===== src/rtl/dmem_bridge.sv =====
// dmem_bridge: turns a single-cycle memory-stage request into a registered
// valid/ready bus request, waits for the response, and reports data/error
// back to the core. The core is held in stall until the DONE state. A per-access
// timeout aborts accesses that hang on the bus.
module dmem_bridge #(
   parameter int TIMEOUT_CYCLES = 255
) (
   input  logic        clk,
   input  logic        rst,
   input  logic        core_req,
   input  logic        core_we,
   input  logic [31:0] core_addr,
   input  logic [31:0] core_wdata,
   input  logic [3:0]  core_be,
   output logic [31:0] core_rdata,
   output logic        core_stall,
   output logic        core_err,
   output logic        bus_valid,
   input  logic        bus_ready,
   output logic        bus_we,
   output logic [31:0] bus_addr,
   output logic [31:0] bus_wdata,
   output logic [3:0]  bus_be,
   input  logic        bus_resp_valid,
   input  logic [31:0] bus_resp_data,
   input  logic        bus_resp_err
);

   typedef enum logic [1:0] {IDLE, ADDR, RESP, DONE} state_t;

   localparam logic [7:0] TMO_LAST = 8'(TIMEOUT_CYCLES - 1);

   state_t     state, state_nxt;
   logic [7:0] tmo_cnt;
   logic       tmo_hit;
   logic       illegal;
   logic       accept;
   logic       resp_take;
   logic       timeout;
   logic       addr_lo_unused;

   // The bus is word addressed; the low address bits are dropped on capture.
   assign addr_lo_unused = ^core_addr[1:0];

   assign tmo_hit   = (tmo_cnt == TMO_LAST);
   // A store that writes no bytes is rejected without touching the bus.
   assign illegal   = (state == IDLE) && core_req && core_we && (core_be == 4'b0000);
   assign accept    = (state == IDLE) && core_req && !illegal;
   assign resp_take = (state == RESP) && bus_resp_valid;
   // Only a response beats the timeout; a late bus_ready still aborts.
   assign timeout   = ((state == ADDR) || (state == RESP)) && tmo_hit && !resp_take;

   assign bus_valid  = (state == ADDR);
   assign core_stall = core_req && (state != DONE);

   // State register.
   always_ff @(posedge clk or posedge rst) begin
      if (rst) state <= IDLE;
      else     state <= state_nxt;
   end

   // Next-state selection.
   always_comb begin
      state_nxt = state;
      unique case (state)
         IDLE: begin
            if (illegal)     state_nxt = DONE;
            else if (accept) state_nxt = ADDR;
         end
         ADDR: begin
            if (timeout)        state_nxt = DONE;
            else if (bus_ready) state_nxt = RESP;
         end
         RESP: begin
            if (resp_take || timeout) state_nxt = DONE;
         end
         DONE: state_nxt = IDLE;
         default: state_nxt = IDLE;
      endcase
   end

   // Request capture, timeout counter and result registers.
   always_ff @(posedge clk or posedge rst) begin
      if (rst) begin
         bus_we     <= 1'b0;
         bus_addr   <= '0;
         bus_wdata  <= '0;
         bus_be     <= '0;
         tmo_cnt    <= '0;
         core_rdata <= '0;
         core_err   <= 1'b0;
      end else begin
         if (accept) begin
            bus_we    <= core_we;
            bus_addr  <= {core_addr[31:2], 2'b00};
            bus_wdata <= core_wdata;
            bus_be    <= core_be;
            tmo_cnt   <= '0;
         end else if ((state == ADDR) || (state == RESP)) begin
            tmo_cnt <= tmo_cnt + 8'd1;
         end

         if (illegal) begin
            core_err <= 1'b1;
         end else if (resp_take) begin
            core_err <= bus_resp_err;
            if (!bus_we) core_rdata <= bus_resp_data;
         end else if (timeout) begin
            core_err   <= 1'b1;
            core_rdata <= '0;
         end
      end
   end

endmodule


===== config.mk =====
export PLATFORM = asap7
export DESIGN_NAME = dmem_bridge
export DESIGN_NICKNAME = d
export VERILOG_FILES = /design/src/rtl/dmem_bridge.sv
export SDC_FILE = /design/constraint.sdc
export NUM_CORES = 1
export LEC_CHECK = 0
export ABC_AREA = 1
export BUFFER_PORTS_ARGS = -buffer_cell BUFx2_ASAP7_75t_R
export CORE_UTILIZATION = 50
export CORNER = TC
export CTS_BUF_LIST = BUFx16f_ASAP7_75t_R
export DETAILED_ROUTE_END_ITERATION = 10
export HOLD_SLACK_MARGIN = 8.0
export PLACE_DENSITY_LB_ADDON = 0.3
export SETUP_SLACK_MARGIN = 15.0
export SYNTH_ARGS = -nofsm -noshare
export SYNTH_HDL_FRONTEND = slang
export SYNTH_SLANG_ARGS = --single-unit

===== constraint.sdc =====
# times in ps, capacitances in fF
create_clock -name clk -period 480 [get_ports clk]
set_input_delay 24 -clock clk [delete_from_list [all_inputs] [get_ports clk]]
set_output_delay 24 -clock clk [all_outputs]
set_load 5 [all_outputs]

===== asap7_excerpts/config.mk =====
# From asap7/config.mk (excerpt)
# The design's config.mk overrides what is set with ?=.
export DONT_USE_CELLS          = *x1p*_ASAP7* *xp*_ASAP7*
export DONT_USE_CELLS          += SDF* ICG*
export PLACE_DENSITY ?= 0.60
export MIN_ROUTING_LAYER       ?= M2
export MIN_CLK_ROUTING_LAYER   ?= M4
export MAX_ROUTING_LAYER       ?= M7

===== asap7_excerpts/tech.lef =====
# From asap7/lef/asap7_tech_1x_201209.lef (excerpt)
LAYER M1
  TYPE ROUTING ;
  DIRECTION VERTICAL ;
  PITCH 0.036 ;
  WIDTH 0.018 ;
END M1
LAYER M2
  TYPE ROUTING ;
  DIRECTION HORIZONTAL ;
  WIDTH 0.018 ;
  PITCH 0.045 0.036 ;
END M2
LAYER M3
  TYPE ROUTING ;
  DIRECTION VERTICAL ;
  PITCH 0.036 ;
  WIDTH 0.018 ;
END M3
LAYER M4
  TYPE ROUTING ;
  DIRECTION HORIZONTAL ;
  PITCH 0.048 ;
  WIDTH 0.024 ;
END M4
LAYER M5
  TYPE ROUTING ;
  DIRECTION VERTICAL ;
  PITCH 0.048 ;
  WIDTH 0.024 ;
END M5
LAYER M6
  TYPE ROUTING ;
  DIRECTION HORIZONTAL ;
  PITCH 0.064 ;
  WIDTH 0.032 ;
END M6
LAYER M7
  TYPE ROUTING ;
  DIRECTION VERTICAL ;
  PITCH 0.064 ;
  WIDTH 0.032 ;
  TYPE ROUTING ;
  DIRECTION VERTICAL ;
END M7
# From asap7/lef/asap7sc7p5t_28_R_1x_220121a.lef (excerpt)
SITE asap7sc7p5t
  CLASS CORE ;
  SIZE 0.054 BY 0.270 ;
END asap7sc7p5t

===== asap7_excerpts/setRC.tcl =====
# From asap7/setRC.tcl (excerpt)
# kohm/um and fF/um, for estimates until the routed wires are extracted.
set_layer_rc -layer M2 -resistance 4.62311E-02 -capacitance 1.84542E-01
set_layer_rc -layer M3 -resistance 3.63251E-02 -capacitance 1.53955E-01
set_layer_rc -layer M4 -resistance 2.03083E-02 -capacitance 1.89434E-01
set_layer_rc -layer M5 -resistance 1.93005E-02 -capacitance 1.71593E-01
set_layer_rc -layer M6 -resistance 1.18619E-02 -capacitance 1.76146E-01
set_layer_rc -layer M7 -resistance 1.25311E-02 -capacitance 1.47030E-01
set_wire_rc -signal -resistance 3.23151E-02 -capacitance 1.73323E-01
set_wire_rc -clock -resistance 5.13971E-02 -capacitance 1.44549E-01

===== asap7_excerpts/cells.lib =====
/* An excerpt, not the whole library; the values are those that the flow read. It holds, for a
   selection of cell families, the type with the most instances after synthesis of run 1. It also
   covers part of the worst setup path after synthesis of run 1. Delay tables are given for some
   arcs of that path, cut to the rows and columns near its slews and loads. Of an arc's conditions,
   only those that set its delay on the path are kept. Units and nominal conditions, the same in
   each file, are given once. Other cells, attributes and tables are omitted. */
/* asap7/lib/NLDM/asap7sc7p5t_AO_RVT_TT_nldm_211120.lib.gz */
library (asap7sc7p5t_AO_RVT_TT_nldm_211120) {
  delay_model : table_lookup;
  capacitive_load_unit (1,ff);
  leakage_power_unit : "1pW";
  time_unit : "1ps";
  voltage_unit : "1V";
  nom_temperature : 25;
  nom_voltage : 0.7;
  operating_conditions (PVT_0P7V_25C) {
    process : 1;
    temperature : 25;
    voltage : 0.7;
  }
  cell (AO21x1_ASAP7_75t_R) {
    area : 0.08748;
    leakage_power () {
      value : 121.333;
    }
    pin (Y) {
      direction : output;
      function : "(A1 * A2) + (B)";
    }
    pin (A1) {
      direction : input;
      capacitance : 0.556025;
    }
    pin (A2) {
      direction : input;
      capacitance : 0.57002;
    }
    pin (B) {
      direction : input;
      capacitance : 0.570737;
    }
  }
}
/* asap7/lib/NLDM/asap7sc7p5t_INVBUF_RVT_TT_nldm_220122.lib.gz */
library (asap7sc7p5t_INVBUF_RVT_TT_nldm_211120) {
  lu_table_template (delay_template_7x7_x1) {
    variable_1 : input_net_transition;
    variable_2 : total_output_net_capacitance;
  }
  cell (BUFx2_ASAP7_75t_R) {
    area : 0.0729;
    pin (Y) {
      direction : output;
      function : "A";
      timing () {
        related_pin : "A";
        timing_sense : positive_unate;
        timing_type : combinational;
        cell_fall (delay_template_7x7_x1) {
          index_1 ("5, 10, 20");
          index_2 ("1.44, 2.88, 5.76, 11.52");
          values ( \
            "18.469, 21.5177, 26.7805, 36.4587", \
            "20.1543, 23.2247, 28.4881, 38.1668", \
            "23.8343, 26.8191, 32.0155, 41.7962" \
          );
        }
      }
    }
    pin (A) {
      direction : input;
      capacitance : 0.534279;
    }
  }
  cell (INVx1_ASAP7_75t_R) {
    area : 0.04374;
    leakage_power () {
      value : 51.1588;
    }
    pin (Y) {
      direction : output;
      function : "!A";
    }
    pin (A) {
      direction : input;
      capacitance : 0.619928;
    }
  }
  cell (INVx2_ASAP7_75t_R) {
    area : 0.05832;
    pin (Y) {
      direction : output;
      function : "!A";
      timing () {
        related_pin : "A";
        timing_sense : negative_unate;
        timing_type : combinational;
        cell_fall (delay_template_7x7_x1) {
          index_1 ("20, 40, 80");
          index_2 ("1.44, 2.88, 5.76, 11.52");
          values ( \
            "9.59509, 12.9774, 18.1067, 27.4291", \
            "12.5998, 17.2747, 24.2315, 34.7631", \
            "16.4394, 22.9061, 32.6405, 46.77" \
          );
        }
      }
    }
    pin (A) {
      direction : input;
      capacitance : 1.19281;
    }
  }
}
/* asap7/lib/NLDM/asap7sc7p5t_OA_RVT_TT_nldm_211120.lib.gz */
library (asap7sc7p5t_OA_RVT_TT_nldm_211120) {
  lu_table_template (delay_template_7x7_x1) {
    variable_1 : input_net_transition;
    variable_2 : total_output_net_capacitance;
  }
  cell (OAI22x1_ASAP7_75t_R) {
    area : 0.1458;
    pin (Y) {
      direction : output;
      function : "(!A1 * !A2) + (!B1 * !B2)";
      timing () {
        related_pin : "A1";
        timing_sense : negative_unate;
        timing_type : combinational;
        when : "(!A2 * B1 * !B2)";
        cell_rise (delay_template_7x7_x1) {
          index_1 ("5, 10, 20");
          index_2 ("0.72, 1.44");
          values ( \
            "10.3241, 13.2796", \
            "11.5696, 14.5339", \
            "13.8526, 17.0877" \
          );
        }
      }
    }
    pin (A1) {
      direction : input;
      capacitance : 1.07027;
    }
    pin (A2) {
      direction : input;
      capacitance : 1.2082;
    }
    pin (B1) {
      direction : input;
      capacitance : 0.978748;
    }
    pin (B2) {
      direction : input;
      capacitance : 1.12179;
    }
  }
}
/* asap7/lib/NLDM/asap7sc7p5t_SEQ_RVT_TT_nldm_220123.lib */
library (asap7sc7p5t_SEQ_RVT_TT_nldm_220123) {
  lu_table_template (delay_template_7x7) {
    variable_1 : input_net_transition;
    variable_2 : total_output_net_capacitance;
  }
  cell (DFFASRHQNx1_ASAP7_75t_R) {
    area : 0.37908;
    leakage_power () {
      value : 288.555;
    }
    pin (QN) {
      direction : output;
      function : "IQN";
      timing () {
        related_pin : "CLK";
        timing_sense : non_unate;
        timing_type : rising_edge;
        cell_rise (delay_template_7x7) {
          index_1 ("5, 10, 20");
          index_2 ("2.88, 5.76");
          values ( \
            "65.0016, 79.1087", \
            "66.7304, 80.8384", \
            "70.0939, 84.197" \
          );
        }
      }
    }
    pin (CLK) {
      direction : input;
      capacitance : 0.462899;
    }
    pin (D) {
      direction : input;
      capacitance : 0.561679;
    }
    pin (RESETN) {
      direction : input;
      capacitance : 0.73979;
    }
    pin (SETN) {
      direction : input;
      capacitance : 1.07945;
    }
    ff (IQN,IQNN) {
      clear : "!SETN";
      clocked_on : "CLK";
      next_state : "!D";
      preset : "!RESETN";
    }
  }
}
/* asap7/lib/NLDM/asap7sc7p5t_SIMPLE_RVT_TT_nldm_211120.lib.gz */
library (asap7sc7p5t_SIMPLE_RVT_TT_nldm_211120) {
  lu_table_template (delay_template_7x7_x1) {
    variable_1 : input_net_transition;
    variable_2 : total_output_net_capacitance;
  }
  cell (AND2x2_ASAP7_75t_R) {
    area : 0.08748;
    leakage_power () {
      value : 149.786;
    }
    pin (Y) {
      direction : output;
      function : "(A * B)";
    }
    pin (A) {
      direction : input;
      capacitance : 0.483326;
    }
    pin (B) {
      direction : input;
      capacitance : 0.526322;
    }
  }
  cell (AND3x1_ASAP7_75t_R) {
    area : 0.08748;
    pin (Y) {
      direction : output;
      function : "(A * B * C)";
      timing () {
        related_pin : "A";
        timing_sense : positive_unate;
        timing_type : combinational;
        cell_fall (delay_template_7x7_x1) {
          index_1 ("20, 40, 80");
          index_2 ("0.72, 1.44");
          values ( \
            "18.9512, 21.6271", \
            "23.537, 26.3348", \
            "29.7724, 32.7589" \
          );
        }
      }
    }
    pin (A) {
      direction : input;
      capacitance : 0.589755;
    }
    pin (B) {
      direction : input;
      capacitance : 0.553015;
    }
    pin (C) {
      direction : input;
      capacitance : 0.55229;
    }
  }
  cell (NAND2x2_ASAP7_75t_R) {
    area : 0.1458;
    pin (Y) {
      direction : output;
      function : "(!A) + (!B)";
      timing () {
        related_pin : "B";
        timing_sense : negative_unate;
        timing_type : combinational;
        cell_rise (delay_template_7x7_x1) {
          index_1 ("20, 40");
          index_2 ("2.88, 5.76");
          values ( \
            "16.9193, 22.8014", \
            "22.6464, 30.0821" \
          );
        }
      }
    }
    pin (A) {
      direction : input;
      capacitance : 1.92205;
    }
    pin (B) {
      direction : input;
      capacitance : 2.03952;
    }
  }
}

## Word-level counts from Yosys, hierarchy flattened

Index checks and enable logic that the tools add are counted.

- Bits in registers: 110
- Input bits: 107
- Output and inout bits: 104
- Word-level logic and storage cells: 52

- Add/subtract/negate cells: 1
- Eq/ne operators: 9
- Muxes and demuxes: 14
- Bitwise logic cells: 1
- Reduce and logical (&&, ||, !) cells: 19

Operators by type and width:

| kind | number |
|---|---|
| 2-to-1 mux 32 bit | 3 |
| 2-to-1 mux 8 bit | 2 |
| 2-to-1 mux 2 bit | 5 |
| adder 8 x 1 -> 8 bit (second input constant) | 1 |
| equality test 8 bit (second input constant) | 1 |
| logical AND 1 bit | 8 |
| one-hot mux 2 bit (4 select lines) | 1 |
| AND reduction 3 bit | 2 |
| equality test 2 bit (second input constant) | 2 |
| logical NOT 4 bit | 1 |
| != test 2 bit (second input constant) | 2 |
| nonzero test 2 bit | 2 |
| 2-to-1 mux 1 bit | 3 |
| != test 3 x 1 -> 1 bit (second input constant) | 1 |
| != test 3 bit (second input constant) | 1 |
| nonzero test 3 bit | 1 |
| equality test 2 x 1 -> 1 bit (second input constant) | 1 |
| logical NOT 1 bit | 2 |
| logical NOT 2 bit | 1 |
| logical OR 1 bit | 2 |
| != test 2 x 1 -> 1 bit (second input constant) | 1 |
| NOT 1 bit | 1 |

## Depth between registers and ports, before layout

Gate-level depths: netlist of run 1.

- Depth in word-level cells: 9
- Depth in mapped cells: 7
- Gate-level depth less buffers: 7

## Least setup slack after synthesis of run 1

No wires, ideal clock.

- Kind: reg2reg
- Start point: register state[1]
- End point: register core_rdata[0]
- Data arrival time: 237.9 ps
- Data required time: 453.2 ps
- Slack: 215.3 ps
- Cell stages (with the launch flop): 8
- Path buffers: 2
- Path through: DFFASRHQNx1 -> INVx2 -> AND3x1 -> BUFx2 -> NAND2x2 -> OAI21x1 -> BUFx6f -> OAI22x1

- Cells in the longest elaborated chain, start to end: 6

RTL lines:

| what | RTL line | source |
|---|---|---|
| start, declared | 33 | `state_t state, state_nxt;` |
| start signal, assigned | 59 | `else state <= state_nxt;` |
| equality test 2 x 1 -> 1 bit (tied with other cells) | 51 | `assign timeout = ((state == ADDR) \|\| (state == RESP)) && tmo_hit && !resp_take;` |
| logical OR 1 bit (tied with other cells) | 51 |  |
| logical AND 1 bit (tied with other cells) | 51 |  |
| logical AND 1 bit, on equally long branches | 51, 47 |  |
| nonzero test 2 bit (no line) / NOT 1 bit (equally long branches) | -- |  |
| AND reduction 3 bit (no line) | -- |  |
| end signal, assigned | 107 | `if (!bus_we) core_rdata <= bus_resp_data;` |
| end, declared | 15 | `output logic [31:0] core_rdata,` |

Several ways; a longest one is shown, not always the timed one.
A chain may end at the register's enable or synchronous reset.

## Worst setup path after layout of run 1

- Start point: register state[0]
- End point: register bus_wdata[9]

- Cells in the longest elaborated chain, start to end: 6

RTL lines:

| what | RTL line | source |
|---|---|---|
| logical NOT 2 bit * | 47, 48 |  |
| logical AND 1 bit * | 47, 48 |  |
| logical AND 1 bit (2 in series) | 47 | `assign illegal = (state == IDLE) && core_req && core_we && (core_be == 4'b0000);` |
| logical NOT 1 bit | 48 | `assign accept = (state == IDLE) && core_req && !illegal;` |
| logical AND 1 bit * | 48 |  |
| end signal, assigned | 96 | `bus_wdata <= core_wdata;` |
| end, declared | 22 | `output logic [31:0] bus_wdata,` |

Every way passes the cells marked *; elsewhere a longest branch is shown, timed or not.

## The excerpt's cells in the synthesized netlist of run 1

Instances and area:

| library cell | number | total area (um^2) |
|---|---|---|
| INVx1 | 143 | 6.255 |
| DFFASRHQNx1 | 110 | 41.699 |
| AND2x2 | 71 | 6.211 |
| AO21x1 | 70 | 6.124 |
| OAI22x1 | 32 | 4.666 |
| BUFx2 | 15 | 1.094 |
| AND3x1 | 3 | 0.262 |
| NAND2x2 | 2 | 0.292 |
| INVx2 | 2 | 0.117 |
| types not in the excerpt (19) | 69 | 7.144 |
| total | 517 | 73.862 |

## Worst setup path after synthesis of run 1, arc by arc

No wires, ideal clock.

- Kind: reg2reg
- Launch clock arrival: 0.0 ps

Arcs:

| library cell | timing arc | edges | input slew (ps) | load (fF) | arc delay (ps) |
|---|---|---|---|---|---|
| DFFASRHQNx1 | CLK -> QN | rise -> rise | 0.0 | 4.23 | 69.9 |
| INVx2 | A -> Y | rise -> fall | 50.5 | 3.84 | 21.3 |
| AND3x1 | A -> Y | fall -> fall | 23.9 | 0.53 | 19.2 |
| BUFx2 | A -> Y | fall -> fall | 8.3 | 5.18 | 26.9 |
| NAND2x2 | B -> Y | fall -> rise | 21.7 | 5.09 | 22.0 |
| OAI21x1 | B -> Y | rise -> fall | 33.8 | 5.75 | 32.2 |
| BUFx6f | A -> Y | fall -> fall | 43.6 | 10.70 | 33.7 |
| OAI22x1 | A1 -> Y | fall -> rise | 17.8 | 0.56 | 12.7 |

- Data arrival time: 237.9 ps
- Data required time: 453.2 ps
- Slack: 215.3 ps

==> run summary, run 1 <==
Post-synthesis cell type count: 28
Primary FF master, synth: DFFASRHQNx1
Global-route wire length before repair: 2.70 mm
Maxcap violations: 0
Floorplan row count: 44
Vias in the first global route: 5904
Clock Path Buffers: 2
Endpoint kind of the worst setup timing path: flip-flop
Most common cell in the synthesized netlist: INVx1
Achievable frequency: 2990 MHz
Clock sinks: 110
Fraction of power consumed by combinational cells: 52.5%
Proportion of layout cells with a drive suffix above 1: 43.9%
Clock buffer count from CTS: 9
RR Startpoint: state[0]$_DFFE_PP0P_
Synthesized area per cell: 0.143 um2
Final Routed Wirelength: 1.70 mm
Number of DRC violations after detailed-routing iteration 0: 141
Die area: 200 um2
Capturing instance or port of the critical path: bus_wdata[9]$_DFFE_PP0P_
Cell area after placement: 94.8 um2
Pin count of the biggest net entering global routing: 77
Unrepaired setup endpoints after global routing: no
Crit path launch type: flip-flop
Setup-violating endpoint count in the final report: 0
Layout net count: 1031
Die width: 14.2 um
Level count of the clock H-tree: 3
Die span in y: 14.2 um
Area delta synth->final: 42.6%
Required time at the endpoint of the critical path: 520 ps
Fraction of the yosys area taken by sequential cells: 56.5%
Min-delay worst type: primary input to async pin
CP Cell Sequence: AND3x2, OAI21x1, BUFx3, AND2x2, AO21x1
Starting Density: 51.4%
Fraction of registers with async set/reset: 100%
Critical path data arrival time: 374 ps
Timing startpoint of the critical path: state[0]$_DFFE_PP0P_
Count of input and output buffers: 206
Drt wl/cell: 1.67 um
Total global-route track usage: 10.5%
Stages on the worst setup path: 5
Run status: completed
Clock transition time at the flip-flop clock pins of the worst setup and hold paths: 13 ps
CP bufs+invs: 1
Largest cells by area after synthesis: DFFASRHQNx1, INVx1, AND2x2
Kind of critical path: flip-flop to flip-flop
Number of failing hold endpoints at the final stage: 0
Capture instance of the worst register-to-register path: bus_wdata[9]$_DFFE_PP0P_
Final RePlAce weighted congestion: 0.578
Fin Setup TNS: 0 ps
Critical path fanouts, max: 76
Net switching fraction of the power: 42.1%
Critical path's largest stage delay: 80 ps
Pre-Repair DR Iteration Count: 4
Clock period minus worst slack: 335 ps
Quantity of hold-fixing buffers added after cts: 99
Kind of cell adding the most delay to the critical path: simple AND/OR/NAND/NOR gates
Worst slew pin tran: 210 ps
Via density per instance: 5.86
Cell accounting for the most synthesized area: DFFASRHQNx1
Total of flip-flops plus latches after synthesis: 110
PostCTS Resize Cnt: 0
Cell area after synthesis: 73.9 um2
Vias after detailed routing: 5959
Worst R2R Path Depth: 5
Remaining global-route overflow: 0
Power per Cell Area: 14900 nW/um2
Synthesized netlist cell count: 517
Final antenna-violating net count: 0
CTS Root Buffer Type: BUFx16f
HPWL after DPL: 1.19 mm
Max stage delay cell, worst path: DFFASRHQNx1
Clock tree from TritonCTS: built
Flop pwr share: 32.6%
Internal power: 909 uW
Largest vdd supply drop: 4.07 mV
IO Pins: 211
Area share of the largest cell type after synthesis: 56.5%
Final non-filler cell area: 105 um2
Post-CTS setup-driven buffer insertion count: 0
Clock network fraction of total power: 14.9%
Fraction of the cycle the final worst path needs: 69.7%
Reg-to-reg slack, setup: 145 ps
Most frequent cells after synthesis: INVx1, DFFASRHQNx1, AND2x2
Antenna cells: 0
Slew margin rel.: 34.4%
Worst-skew pair later-pin latency: 48 ps
Yosys warnings: 1
Leakage: 0.0702 uW
Clock skew: 4.44 ps
Number of DRC violations after detailed routing: 0
Post-route total power: 1570 uW
Final max-slew violation count: 0
Net switching power: 660 uW
Area of the core region: 144 um2
-- kinds of logic after synthesis --
| kind of cell | after synthesis | share of synthesized area (%) |
|---|---|---|
| AOI/OAI and AO/OA | 123 | 18.1 |
| xor gates and xnor gates | 2 | 0.434 |
| buffers and inverters | 170 | 11.5 |
| DFF | 110 | 56.5 |
| other | 2 | 0.118 |
| and+or+nand+nor | 110 | 13.4 |
-- flip-flops by register name (all words and copies together) (netlist names) --
name	flops
state	2
bus_wdata	32
tmo_cnt	8
core_rdata	32
core_err	1
bus_we	1
bus_addr	30
bus_be	4
-- through the flow --
stage / utilization [%] / setup slack (ps) / instances / hold WS, ps
final: 73.3 / 145 / 1017 / 2.10
after global routing: 73.3 / 134 / 1017 / 10.6
after CTS: 73.3 / 136 / 1017 / 9.74
after detailed placement: 66.0 / 135 / 902 / 46.7
after global placement: 66.0 / 142 / 902 / 46.4
after floorplan: - / 162 / 627 / 28.5
-- worst register-to-register path: stages (launching register included) --
cell         delay (ps)
DFFASRHQNx1          80
AND3x2               49
OAI21x1              19
BUFx3                68
AND2x2               86
AO21x1               24
-- layer usage --
| layer | wire (um) | share of wire, % | global-route usage [%] | up-vias |
|---|---|---|---|---|
| M1 | - | - | - | 2251 |
| M2 | 529 | 31 | 20.8 | 3119 |
| M3 | 865 | 51 | 22.6 | 435 |
| M4 | 168 | 9.9 | 3.16 | 154 |
| M5 | 136 | 8.0 | 4.98 | 0 |
| M6 | 0 | 0 | 0 | 0 |
| M7 | 0 | 0 | 0 | - |
-- cells in the final DEF (no fill, tap or decap) --
cell / instances
AND2x2: 71
AOI21x1: 9
DFFASRHQNx1: 110
AND3x2: 1
AOI22x1: 1
NOR3x1: 1
INVx1: 144
NAND3x1: 1
AO21x1: 70
OA21x2: 2
XNOR2x2: 1
OAI21x1: 8
OR2x2: 1
TIELOx1: 2
BUFx2: 305
OR3x1: 4
NOR2x1: 17
INVx3: 3
BUFx16f: 9
NAND2x1: 9
INVx5: 1
AO31x2: 1
AND3x1: 3
XOR2x2: 1
TIEHIx1: 110
NAND2x2: 2
BUFx6f: 2
OAI22x1: 32
INVx2: 5
BUFx3: 3
-- worst min-delay path by stage --
stage | startpoint | endpoint | cells after the start
2_1_floorplan | bus_resp_data[0] | core_rdata[0]$_DFFE_PP0P_ | 2
3_3_place_gp | bus_resp_data[3] | core_rdata[3]$_DFFE_PP0P_ | 3
3_5_place_dp | bus_resp_data[12] | core_rdata[12]$_DFFE_PP0P_ | 3
4_1_cts | bus_resp_data[8] | core_rdata[8]$_DFFE_PP0P_ | 4
5_1_grt | rst | core_rdata[16]$_DFFE_PP0P_ | 2
6_report | rst | core_rdata[16]$_DFFE_PP0P_ | 2
-- cell type report --
class / instances / area (um2)
clock buffers: 9 / 2.89
clock inverters: 7 / 0.437
fillers: 692 / 38.4
inverters: 146 / 6.47
multi-input cells: 235 / 23.6
flip-flops and latches: 110 / 41.7
well taps: 88 / 2.57
tie cells: 112 / 4.90
repair buffers: 310 / 22.8
-- power by group through the flow --
stage / Sequential (uW) / Combinational, uW / Clock (uW)
after global routing: 519 / 856 / 242
after global placement: 513 / 798 / 0
final: 512 / 824 / 233
after CTS: 512 / 823 / 235
after floorplan: 509 / 625 / 0
after detailed placement: 517 / 806 / 0
No activity file was read; power rests on OpenSTA's default activity.
==> inputs of run 2 (changes only) <==
==> constraint.sdc (replaced) <==
# times in ps, capacitances in fF
create_clock -name clk -period 320 [get_ports clk]
set_input_delay 16 -clock clk [delete_from_list [all_inputs] [get_ports clk]]
set_output_delay 16 -clock clk [all_outputs]
set_load 5 [all_outputs]
==> run 2 against run 1 <==
Wire length up 13%; combinational power up 54%; sequential cell count unchanged; core utilization up 5.6 points; final cell count up 10%; power up 53%; clock power up 50%; clock-buffer cell count unchanged; clock skew up 0.22 ps; die area unchanged; critical path type unchanged; largest cell class unchanged; largest power group unchanged.
==> run summary, run 2 (synthesis results as in run 1) <==
Run status: completed
Count of input and output buffers: 206 (unchanged)
Final non-filler cell total: 1121 (+10%)
Floorplan row count: 44 (unchanged)
Clock Path Buffers: 2 (unchanged)
Final RePlAce weighted congestion: 0.581 (+0.64%)
Number of DRC violations after detailed-routing iteration 0: 155 (+9.9%)
Vias in the first global route: 6489 (+9.9%)
Clock sinks: 110 (unchanged)
Registers with the most flip-flops: bus_wdata (32), core_rdata (32), bus_addr (30)
Min-delay worst type: primary input to flip-flop
Achievable frequency: 3340 MHz (+12%)
Proportion of layout cells with a drive suffix above 1: 49.5% (+5.5 points)
Area of the core region: 144 um2 (unchanged)
Leakage: 0.0780 uW (+11%)
Worst slew pin tran: 107 ps (-103 ps)
Final antenna-violating net count: 0 (unchanged)
Total global-route track usage: 11.8% (+1.2 points)
FF+latch area: 41.7 um2 (unchanged)
Die width: 14.2 um (unchanged)
Fin Setup TNS: 0 ps (unchanged)
Critical path's largest stage delay: 78 ps (-2 ps)
Largest vdd supply drop: 6.58 mV (+62%)
Critical path data arrival time: 320 ps (-54 ps)
Final non-filler cell area: 113 um2 (+7.6%)
Pre-Repair DR Iteration Count: 4 (unchanged)
Clock tree from TritonCTS: built
Unrepaired setup endpoints after global routing: no
Global-route wire length before repair: 3.00 mm (+11%)
Slew margin rel.: 66.6% (+32 points)
CTS Root Buffer Type: BUFx16f
Power per Cell Area: 21100 nW/um2 (+42%)
Kind of critical path: flip-flop to flip-flop
Filler Cells Inserted: 605 (-13%)
Via density per instance: 5.79 (-1.2%)
Kind of cell adding the most delay to the critical path: flip-flops
Placed instance count: 906 (+0.44%)
Remaining global-route overflow: 0 (unchanged)
Setup-violating endpoint count in the final report: 0 (unchanged)
Number of failing hold endpoints at the final stage: 0 (unchanged)
Most frequent standard cell in the layout excluding fill and tap cells: BUFx2
Maxcap violations: 0 (unchanged)
Endpoint kind of the worst setup timing path: flip-flop
Max stage delay cell, worst path: DFFASRHQNx1
Number of DRC violations after detailed routing: 0 (unchanged)
Most used cells in the layout excluding fill and tap cells: BUFx2, INVx1, DFFASRHQNx1, TIEHIx1, AND2x2
Setup slack after layout: 20.7 ps (-125 ps)
Clock skew: 4.66 ps (+0.222 ps)
Layout net count: 1135 (+10%)
CP Cell Sequence: XNOR2x2, INVx3, NAND2x2, OAI21x1, BUFx6f, OAI22x1
Setup slack at placement: 35.2 ps (-99.9 ps)
Clock transition time at the flip-flop clock pins of the worst setup and hold paths: 13 ps (about the same)
Drt wl/cell: 1.71 um (+2.6%)
Clock period minus worst slack: 299 ps (-35.4 ps)
Required time at the endpoint of the critical path: 341 ps (-179 ps)
Final max-slew violation count: 0 (unchanged)
Clock buffer count from CTS: 9 (unchanged)
IO Pins: 211 (unchanged)
Total area of multi-input combinational cells: 23.6 um2 (unchanged)
Starting Density: 51.4% (unchanged)
CP bufs+invs: 2 (+1)
Worst-skew pair later-pin latency: 49 ps (about the same)
Antenna cells: 0 (unchanged)
Fraction of the cycle the final worst path needs: 93.5% (+24 points)
Cell area after placement: 95.3 um2 (+0.49%)
Area delta synth->final: 53.4%
Final Routed Wirelength: 1.92 mm (+13%)
Crit path launch type: flip-flop
Die span in y: 14.2 um (unchanged)
HPWL after DPL: 1.23 mm (+4.1%)
Vias after detailed routing: 6489 (+8.9%)
Critical path fanouts, max: 32 (-58%)
Pin count of the biggest net entering global routing: 51 (-34%)
Level count of the clock H-tree: 3 (unchanged)
Die area: 200 um2 (unchanged)
==> run 2: cell types whose count changed in the layout (fill, tap and decap cells not counted), sizes merged <==
cell and change:
BUF +104, INV -1, CKINVDC +1
==> run 2: worst min-delay path, stage by stage <==
cell and delay (ps):
BUFx2 15, BUFx2 19, AO21x1 20
==> run 2: timing repair <==
| item | 4_1_cts | 5_1_grt |
|---|---|---|
| hold buffers | 186 | 12 |
| hold endpoints to repair | 127 | 7 |
| endpoints found under the setup margin | 0 | 9 |
| setup buffers | 0 | 1 |
| gates resized for setup | 0 | 2 |
==> run 2: area by class of cell <==
type	instances	share of cell area (%)
Inverter	146	5.71
Timing Repair Buffer	414	27.0
Multi-Input combinational cell	235	20.8
Sequential cell	110	36.8
Tap cell	88	2.26
Clock inverter	7	0.553
Tie cell	112	4.32
Clock buffer	9	2.55
==> run 2: where the power goes <==
part           switching (uW)  internal (uW)
clock network             150            199
logic                     754            519
registers                 105            665
total                    1010           1380
==> run 2: routing by layer <==
metal | track usage, % | vias up | wire length, um
M4 | 3.34 | 151 | 203
M6 | 0 | 0 | 0
M1 | - | 2459 | -
M7 | 0 | - | 0
M3 | 26.3 | 504 | 1020
M5 | 5.28 | 0 | 147
M2 | 22.4 | 3375 | 549
==> run 2: path summary, 6_finish.rpt <==
check                                                start                          to  slack (ps)  cells after the start
min in group asynchronous                              rst  core_rdata[16]$_DFFE_PP0P_          22                      4
max in group asynchronous                              rst    bus_addr[15]$_DFFE_PP0P_         190                      5
worst min-delay path                            core_be[1]       bus_be[1]$_DFFE_PP0P_           9                      3
worst max register to register        state[1]$_DFFE_PP0P_  core_rdata[21]$_DFFE_PP0P_          21                      6
worst max-delay path                  state[1]$_DFFE_PP0P_  core_rdata[21]$_DFFE_PP0P_          21                      6
worst min register to register  core_rdata[23]$_DFFE_PP0P_  core_rdata[23]$_DFFE_PP0P_          55                      1
==> run 2: per-stage QoR <==
step	hold slack [ps]	power, uW	utilization, %
after floorplan	20.5	1700	-
after global placement	38.4	1970	66.3
after detailed placement	37.5	1990	66.3
after CTS	-11.0	2380	78.2
after global routing	8.15	2460	78.9
final	8.99	2390	78.9
==> inputs of run 3 (changes only) <==
--- a/config.mk
+++ b/config.mk
@@ -9,11 +9,11 @@
 export BUFFER_PORTS_ARGS = -buffer_cell BUFx2_ASAP7_75t_R
 export CORE_UTILIZATION = 50
 export CORNER = TC
-export CTS_BUF_LIST = BUFx16f_ASAP7_75t_R
 export DETAILED_ROUTE_END_ITERATION = 10
 export HOLD_SLACK_MARGIN = 8.0
 export PLACE_DENSITY_LB_ADDON = 0.3
 export SETUP_SLACK_MARGIN = 15.0
+export SLEW_MARGIN = 20
 export SYNTH_ARGS = -nofsm -noshare
 export SYNTH_HDL_FRONTEND = slang
 export SYNTH_SLANG_ARGS = --single-unit
==> run 3 against run 2 <==
Global-route usage is 0.25 points higher; core utilization is 4.7 points higher; register-to-register slack better by 3 ps; critical path type unchanged.
==> run summary, run 3 (synthesis results as in run 1) <==
Run status: completed
Final non-filler cell area: 120 um2 (+5.9%)
Area delta synth->final: 62.5%
Vias after detailed routing: 7261 (+12%)
Filler Cells Inserted: 533 (-12%)
Die area: 200 um2 (unchanged)
FF+latch area: 41.7 um2 (unchanged)
IO Pins: 211 (unchanged)
Count of input and output buffers: 206 (unchanged)
Die span in y: 14.2 um (unchanged)
Setup-violating endpoint count in the final report: 0 (unchanged)
Cell area after placement: 95.3 um2 (unchanged)
Maxcap violations: 0 (unchanged)
Critical path fanouts, max: 32 (unchanged)
Net switching power: 1040 uW (+2.9%)
Floorplan row count: 44 (unchanged)
Power per Cell Area: 19900 nW/um2 (-5.6%)
Starting Density: 51.4% (unchanged)
Global routing usage on M3: 26.8% (+0.45 points)
Proportion of layout cells with a drive suffix above 1: 54.7% (+5.2 points)
Worst-skew pair later-pin latency: 67 ps (+19 ps)
Fraction of the cycle the final worst path needs: 92.5% (-1.0 points)
Via density per instance: 5.88 (+1.7%)
Min-delay worst type: primary input to flip-flop
Layout net count: 1248 (+10%)
Level count of the clock H-tree: 3 (unchanged)
Number of DRC violations after detailed-routing iteration 0: 134 (-14%)
Clock Path Buffers: 2 (unchanged)
HPWL after DPL: 1.23 mm (unchanged)
Final max-slew violation count: 0 (unchanged)
Global-route wire length before repair: 3.02 mm (+0.90%)
Kind of critical path: flip-flop to flip-flop
Net switching fraction of the power: 43.4% (+1.2 points)
Required time at the endpoint of the critical path: 366 ps (+25 ps)
Final antenna-violating net count: 0 (unchanged)
Unrepaired setup endpoints after global routing: no
Worst slew pin tran: 126 ps (+18.7 ps)
Crit path launch type: flip-flop
Flop pwr share: 32.1% (about the same)
RR Startpoint: state[0]$_DFFE_PP0P_
Critical path data arrival time: 342 ps (+22 ps)
Most frequent standard cell in the layout excluding fill and tap cells: BUFx2
Clock buffer count from CTS: 9 (unchanged)
M2 Resource Use GR: 22.4% (+0.042 points)
Number of failing hold endpoints at the final stage: 0 (unchanged)
Clock transition time at the flip-flop clock pins of the worst setup and hold paths: 31 ps (+19 ps)
Registers with the most flip-flops: bus_wdata (32), core_rdata (32), bus_addr (30)
Die width: 14.2 um (unchanged)
Most used cells in the layout excluding fill and tap cells: BUFx2, INVx1, DFFASRHQNx1, TIEHIx1, AND2x2
Drt wl/cell: 1.83 um (+7.0%)
Timing startpoint of the critical path: state[0]$_DFFE_PP0P_
Fin Setup TNS: 0 ps (unchanged)
Fraction of power consumed by combinational cells: 58.4% (+5.2 points)
Clock tree from TritonCTS: built
Pin count of the biggest net entering global routing: 51 (unchanged)
Clock network fraction of total power: 9.5% (-5.1 points)
Achievable frequency: 3380 MHz (+1.1%)
Remaining global-route overflow: 0 (unchanged)
Area of the core region: 144 um2 (unchanged)
Final Routed Wirelength: 2.26 mm (+18%)
Largest vdd supply drop: 5.65 mV (-14%)
Total global-route track usage: 12.0% (+0.25 points)
Number of DRC violations after detailed routing: 0 (unchanged)
Critical hold path startpoint: bus_resp_data[16]
Most used routing layer in global routing: M3
Antenna cells: 0 (unchanged)
Clock period minus worst slack: 296 ps (-3.20 ps)
Clock skew: 5.58 ps (+0.925 ps)
CTS Root Buffer Type: BUFx4
Final RePlAce weighted congestion: 0.581 (unchanged)
Internal power: 1350 uW (-2.1%)
M4 Use GR: 3.36% (+0.020 points)
Leakage: 0.0833 uW (+6.8%)
Clock sinks: 110 (unchanged)
Total area of multi-input combinational cells: 23.6 um2 (unchanged)
Endpoint kind of the worst setup timing path: flip-flop
Vias in the first global route: 6393 (-1.5%)
Pre-Repair DR Iteration Count: 3 (-1)
Post-route total power: 2390 uW (about the same)
Slew margin rel.: 60.7% (-5.8 points)
run 3: cell count changes in the layout (fill, tap and decap cells not counted):
| cell | delta |
|---|---|
| BUFx10 | +1 |
| BUFx16f | -9 |
| BUFx2 | +114 |
| BUFx3 | +3 |
| BUFx4 | +9 |
| BUFx4f | -1 |
| BUFx8 | +2 |
| INVx1 | -3 |
| INVx2 | -3 |
run 3: per-layer routing:
layer / routed length [um] / vias up
M3: 1240 / 621
M1: - / 2685
M7: 6 / -
M4: 240 / 176
M6: 0 / 4
M2: 605 / 3771
M5: 173 / 4
run 3: final cells by class:
type	count	share of cell area, %
flip-flops and latches	110	34.7
repair buffers	527	32.3
multi-input cells	235	19.6
inverters	146	5.39
tie cells	112	4.08
well taps	88	2.14
clock buffers	15	1.41
clock inverters	1	0.267
run 3: critical path: stages (launching register included):
cell         delay [ps]
DFFASRHQNx1          86
XNOR2x2              57
INVx3                23
NAND2x2              20
OAI21x1              12
BUFx6f               35
OAI22x1              25
run 3: final timing paths:
kind	endpoint	slack, ps	cells after the start
worst max-delay path	core_rdata[22]$_DFFE_PP0P_	24	6
worst min-delay path	core_rdata[16]$_DFFE_PP0P_	11	6
worst max register to register	core_rdata[22]$_DFFE_PP0P_	24	6
worst min register to register	core_rdata[23]$_DFFE_PP0P_	54	1
max in group asynchronous	bus_addr[29]$_DFFE_PP0P_	251	5
min in group asynchronous	tmo_cnt[7]$_DFFE_PP0P_	16	5
run 3: per-stage QoR:
stage / instances / hold slack, ps / util (%) / worst slack, ps
CTS: 1108 / -35.6 / 77.1 / 29.2
finish: 1234 / 11.4 / 83.5 / 23.9
floorplan: 627 / 20.5 / - / 55.3
detailed placement: 906 / 37.5 / 66.3 / 35.2
global placement: 906 / 38.4 / 66.3 / 34.8
global route: 1234 / 8.68 / 83.5 / 15.0
run 3: power groups by stage:
stage	clock network [uW]	registers (uW)	logic, uW
global placement	0	771	1200
finish	228	768	1400
CTS	226	761	1300
floorplan	0	763	938
global route	239	776	1440
detailed placement	0	776	1210
run 3: what timing repair did:
item                                    in CTS  in global routing
endpoints found under the hold margin      130                 53
resized for setup                            0                  0
hold buffers                               186                123
endpoints found under the setup margin       0                 32
setup buffers                                0                  3
